## config.mk

```make
export PLATFORM = ihp-sg13g2
export DESIGN_NAME = synapse_driver
export DESIGN_NICKNAME = d
export VERILOG_FILES = /design/src/rtl/synapse_driver.sv
export SDC_FILE = /design/constraint.sdc
export NUM_CORES = 1
export LEC_CHECK = 0
export ABC_AREA = 1
export BUFFER_PORTS_ARGS = -buffer_cell sg13g2_buf_2
export CORE_ASPECT_RATIO = 1.5
export CORE_MARGIN = 20
export CORE_UTILIZATION = 50
export DETAILED_ROUTE_END_ITERATION = 16
export PLACE_DENSITY = 0.75
export SLEW_MARGIN = 10
export SYNTH_ARGS = -nofsm -noshare
export SYNTH_HDL_FRONTEND = slang
export SYNTH_SLANG_ARGS = --single-unit
```

## constraint.sdc

```tcl
create_clock -name clk -period 1.15 [get_ports clk]
set_input_delay 0.1725 -clock clk [delete_from_list [all_inputs] [get_ports clk]]
set_output_delay 0.1725 -clock clk [all_outputs]
set_load 0.005 [all_outputs]
```

## src/rtl/synapse_driver.sv

```systemverilog
// synapse_driver
// Serializes one presynaptic spike vector per timestep into a per-channel
// stream of synaptic weights for the downstream accumulator. A spiking
// channel emits its stored weight, a silent channel emits 0. The en output
// pulses together with the last channel of each frame so the accumulator
// closes exactly one frame's sum.
//
// state | meaning
// IDLE  | waiting for a frame; syn_out/en held at 0
// SCAN  | emitting channel idx of the captured frame, one per cycle
//
// Ports:
//   clk, rst     clock, synchronous active-high reset
//   spike_vec    presynaptic spikes, bit i = channel i
//   spike_valid  spike_vec valid
//   spike_ready  frame can be accepted this cycle (IDLE or last SCAN cycle)
//   w_we/w_addr/w_data  weight write port; out-of-range addresses ignored
//   syn_out      registered per-channel contribution
//   en           frame close, high with the last channel
//   busy         frame in progress
module synapse_driver #(
  parameter int N_INPUTS = 4,
  parameter int W        = 11,
  parameter int AW       = 2
) (
  input  logic                clk,
  input  logic                rst,
  input  logic [N_INPUTS-1:0] spike_vec,
  input  logic                spike_valid,
  output logic                spike_ready,
  input  logic                w_we,
  input  logic [AW-1:0]       w_addr,
  input  logic [W-1:0]        w_data,
  output logic [W-1:0]        syn_out,
  output logic                en,
  output logic                busy
);

  localparam int IW = (N_INPUTS > 1) ? $clog2(N_INPUTS) : 1;

  typedef enum logic {IDLE, SCAN} state_t;

  state_t              state, state_nxt;
  logic [IW-1:0]       idx;
  logic [N_INPUTS-1:0] frame;
  logic [W-1:0]        weights [N_INPUTS];
  logic                last;
  logic                scanning;
  logic                accept;
  logic                w_hit;
  logic [31:0]         w_addr_ext;

  assign scanning   = (state == SCAN);
  assign last       = (idx == IW'(N_INPUTS - 1));
  assign accept     = spike_valid && spike_ready;
  assign w_addr_ext = 32'(w_addr);
  assign w_hit      = w_we && (w_addr_ext < 32'(N_INPUTS));

  always_comb begin
    state_nxt   = state;
    spike_ready = 1'b0;
    case (state)
      IDLE: begin
        spike_ready = 1'b1;
        if (accept) state_nxt = SCAN;
      end
      SCAN: begin
        // Opening the handshake on the last channel lets frames abut with
        // no gap cycle.
        spike_ready = last;
        if (last && !accept) state_nxt = IDLE;
      end
      default: state_nxt = IDLE;
    endcase
  end

  always_ff @(posedge clk) begin
    if (rst) begin
      state   <= IDLE;
      idx     <= '0;
      frame   <= '0;
      syn_out <= '0;
      en      <= 1'b0;
      busy    <= 1'b0;
      for (int i = 0; i < N_INPUTS; i++) weights[i] <= '0;
    end else begin
      state <= state_nxt;

      // The output below reads the pre-write weight, so a write to the
      // channel being emitted only shows up in the next frame.
      if (w_hit) weights[w_addr[IW-1:0]] <= w_data;

      if (accept) begin
        frame <= spike_vec;
        idx   <= '0;
      end else if (scanning) begin
        idx <= idx + 1'b1;
      end

      if (scanning) begin
        syn_out <= frame[idx] ? weights[idx] : '0;
        en      <= last;
      end else begin
        syn_out <= '0;
        en      <= 1'b0;
      end

      busy <= accept || scanning;
    end
  end

endmodule

```

==> run metrics <==
launch point of the critical path idx[0]$_SDFFE_PP0P_; final count of pins violating max slew 0; endpoint class of the critical path primary output; number of routed nets with antenna violations 0; Hold Path Class input pin to flip-flop; violations in the final reports max-fanout violations; fraction of layout cells with a size suffix above 1 0.131; worst stage delay on the critical path 230 ps; outcome finished with violations; Routed Wire Length 8320 um; combinational family with the most area after synthesis simple AND/OR/NAND/NOR gates; global-route congestion overflow total 0; die height 169 um; post-route insts no fill 496; Top delay family on crit path flip-flops; Post-Route Setup TNS 0 ps; actual slew at the worst max-slew pin 245 ps; number of cells traversed by the worst register-to-register path 6; Synth Instances 374; total CTS buffers 17; DP HPWL 6760 um; Max Clock Freq 919 MHz; row count 33; Reg2Reg Capture Point syn_out[5]$_SDFF_PP0_; die outline area 21400 um2; TritonCTS clock tree done; worst clock skew on the final layout 3.18 ps; number of max-cap violations 0; Worst path depth 4; total vias in the final route 2287; clock buffer depth 2; drc violations 0; post-route fraction of the period consumed by the critical path 0.946; Mapped Avg Cell Area 14.9 um2; static leakage 277 nW; source-to-sink clock delay at the later pin of the worst-skew pair 330 ps; number of levels the H-tree was split into 4; per-cell via count in the routed design 4.61; Crit Path Max Fanout 5; FF-to-FF setup slack 160 ps; mux cell area share after synthesis 0; core outline area 10700 um2; number of hold violations in the final report 0; GRT Total Usage 0.0589; layout-stage area growth over the synthesis result 21.0%; routed length per instance 16.8 um; Placed Instances 476; clock-pin slew on the worst setup and hold paths 30 ps; post-layout min period 1090 ps; Worst Path Required 980 ps; final setup vio count 0; xor and xnor area share after synthesis 0.00260; capture point of the critical path spike_ready; hold slack 22.4 ps; Worst EP arrival 920 ps; antenna violations before repair 0; synthesized-area fraction occupied by and/or/nand/nor cells 0.343; cell area after synthesis 5590 um2; Worst R2R Start idx[0]$_SDFFE_PP0P_; maximum number of pins on one net before global-route repair 17; post-route worst setup slack 62.4 ps; vias in the first global route 2345; worst setup path class flip-flop to primary output; root buffer selected by CTS sg13g2_buf_4; initial core utilization 0.521; Port Buf Inserts 34; max-slew headroom at the worst pin 0.902; pins over their fanout limit 1; worst-case setup slack after placement 87.4 ps; number of filler instances in the final layout 593; CP Buf/Inv Count 2; launching element type of the critical path flip-flop; TritonCTS sink count 64; routability congestion estimate from global placement 0.473; Iteration-0 DRC Markers 81; power density over cell area 744 nW/um2; Seq cells post-synth 64; Max IR drop VDD 9600 uV; sequential fraction of the synthesis area 0.561; DIE WIDTH 126 um; yosys warns 1; Final #Nets 519; Tap Cells 0; number of distinct library cells after synthesis 22; final design area excluding fillers 6760 um2; compound-cell area share of the yosys netlist 0.0318; global-route wire length before repair 13700 um; Cell Area, Placed 6340 um2; cell chain of the critical path nand2_2 > buf_1 > nand2_1 > buf_2; cell with the largest stage delay on the worst path sg13g2_dfrbpq_1; number of iterations in the first detailed-routing pass 4; Boundary Pins 35; # diodes 0
==> registers in the layout (all words and copies together) (netlist names) <==
signal,flops
syn_out,11
scanning,1
idx,2
frame,4
busy,1
en,1
weights,44
==> timing repair <==
item                       4_1_cts  5_1_grt
setup buffers                    0        3
hold buffers                     0        0
hold endpoints to repair         0        0
gates resized for setup          0        2
setup endpoints to repair        0        4
==> worst register-to-register path, delay by kind of cell (launching register included) <==
kind / cells / stage delay, ps
buf+inv: 2 / 360
flops: 1 / 230
simple gates: 4 / 290
==> synthesized netlist by cell type <==
| library cell | count | area, um2 |
|---|---|---|
| sg13g2_a21oi_1 | 8 | 72.6 |
| sg13g2_a21oi_2 | 1 | 14.5 |
| sg13g2_buf_1 | 3 | 21.8 |
| sg13g2_buf_2 | 10 | 90.7 |
| sg13g2_buf_4 | 3 | 43.5 |
| sg13g2_buf_8 | 1 | 23.6 |
| sg13g2_dfrbpq_1 | 64 | 3140 |
| sg13g2_inv_1 | 25 | 136 |
| sg13g2_inv_2 | 1 | 7.26 |
| sg13g2_inv_4 | 1 | 10.9 |
| sg13g2_nand2_1 | 149 | 1080 |
| sg13g2_nand2_2 | 2 | 21.8 |
| sg13g2_nand2b_1 | 12 | 109 |
| sg13g2_nand3_1 | 11 | 99.8 |
| sg13g2_nor2_1 | 30 | 218 |
| sg13g2_nor2_2 | 1 | 10.9 |
| sg13g2_nor2b_1 | 35 | 318 |
| sg13g2_nor3_1 | 3 | 27.2 |
| sg13g2_nor3_2 | 2 | 32.7 |
| sg13g2_o21ai_1 | 10 | 90.7 |
| sg13g2_tiehi | 1 | 7.26 |
| sg13g2_xnor2_1 | 1 | 14.5 |
==> how the worst min path moves through the flow <==
stage / startpoint / to / depth (start not counted)
2_1_floorplan: weights[2][10]$_SDFFCE_PN0P_ / weights[2][10]$_SDFFCE_PN0P_ / 2
3_3_place_gp: weights[0][9]$_SDFFCE_PN0P_ / weights[0][9]$_SDFFCE_PN0P_ / 2
3_5_place_dp: weights[2][6]$_SDFFCE_PN0P_ / weights[2][6]$_SDFFCE_PN0P_ / 2
4_1_cts: spike_vec[3] / frame[3]$_SDFFE_PP0P_ / 3
5_1_grt: spike_vec[3] / frame[3]$_SDFFE_PP0P_ / 3
6_report: spike_vec[3] / frame[3]$_SDFFE_PP0P_ / 3
==> area by class of cell <==
cell class                      count  area (um2)  area share
Timing Repair Buffer               59         497      0.0736
Tie cell                           64         464      0.0687
Sequential cell                    64        3140       0.464
Inverter                           27         154      0.0228
Clock buffer                       17         392      0.0580
Multi-Input combinational cell    265        2110       0.313
==> power by group <==
| part | internal (mW) | switching (mW) |
|---|---|---|
| logic | 0.115 | 0.159 |
| clock network | 1.04 | 0.572 |
| registers | 3.11 | 0.0235 |
==> per-layer routing <==
| metal | GRT usage | up-vias | routed length, um |
|---|---|---|---|
| Metal1 | - | 1359 | - |
| Metal2 | 0.158 | 901 | 4940 |
| Metal3 | 0.0866 | 27 | 3260 |
| Metal4 | 0 | 0 | 118 |
| Metal5 | 0 | - | 0 |
==> layout by cell type (no fill, tap or decap), drive strengths merged <==
master / instances
inv: 27
xnor2: 1
nand2: 151
nor2: 31
nand3: 11
dfrbpq: 64
tiehi: 64
a21oi: 9
nor2b: 35
buf: 76
nand2b: 12
o21ai: 10
nor3: 5
==> kinds of logic after synthesis <==
family                    Yosys count
AOI/OAI and AO/OA                  19
xor gates and xnor gates            1
buffers and inverters              44
DFF                                64
other                               1
and+or+nand+nor                   245
==> stage by stage <==
| stage | util | power, mW |
|---|---|---|
| CTS | 0.628 | 5.07 |
| floorplan | - | 3.36 |
| global route | 0.631 | 5.21 |
| detailed placement | 0.592 | 3.44 |
| global placement | 0.592 | 3.43 |
| finish | 0.631 | 5.03 |
Note: power is estimated with default switching activity, not from simulation.
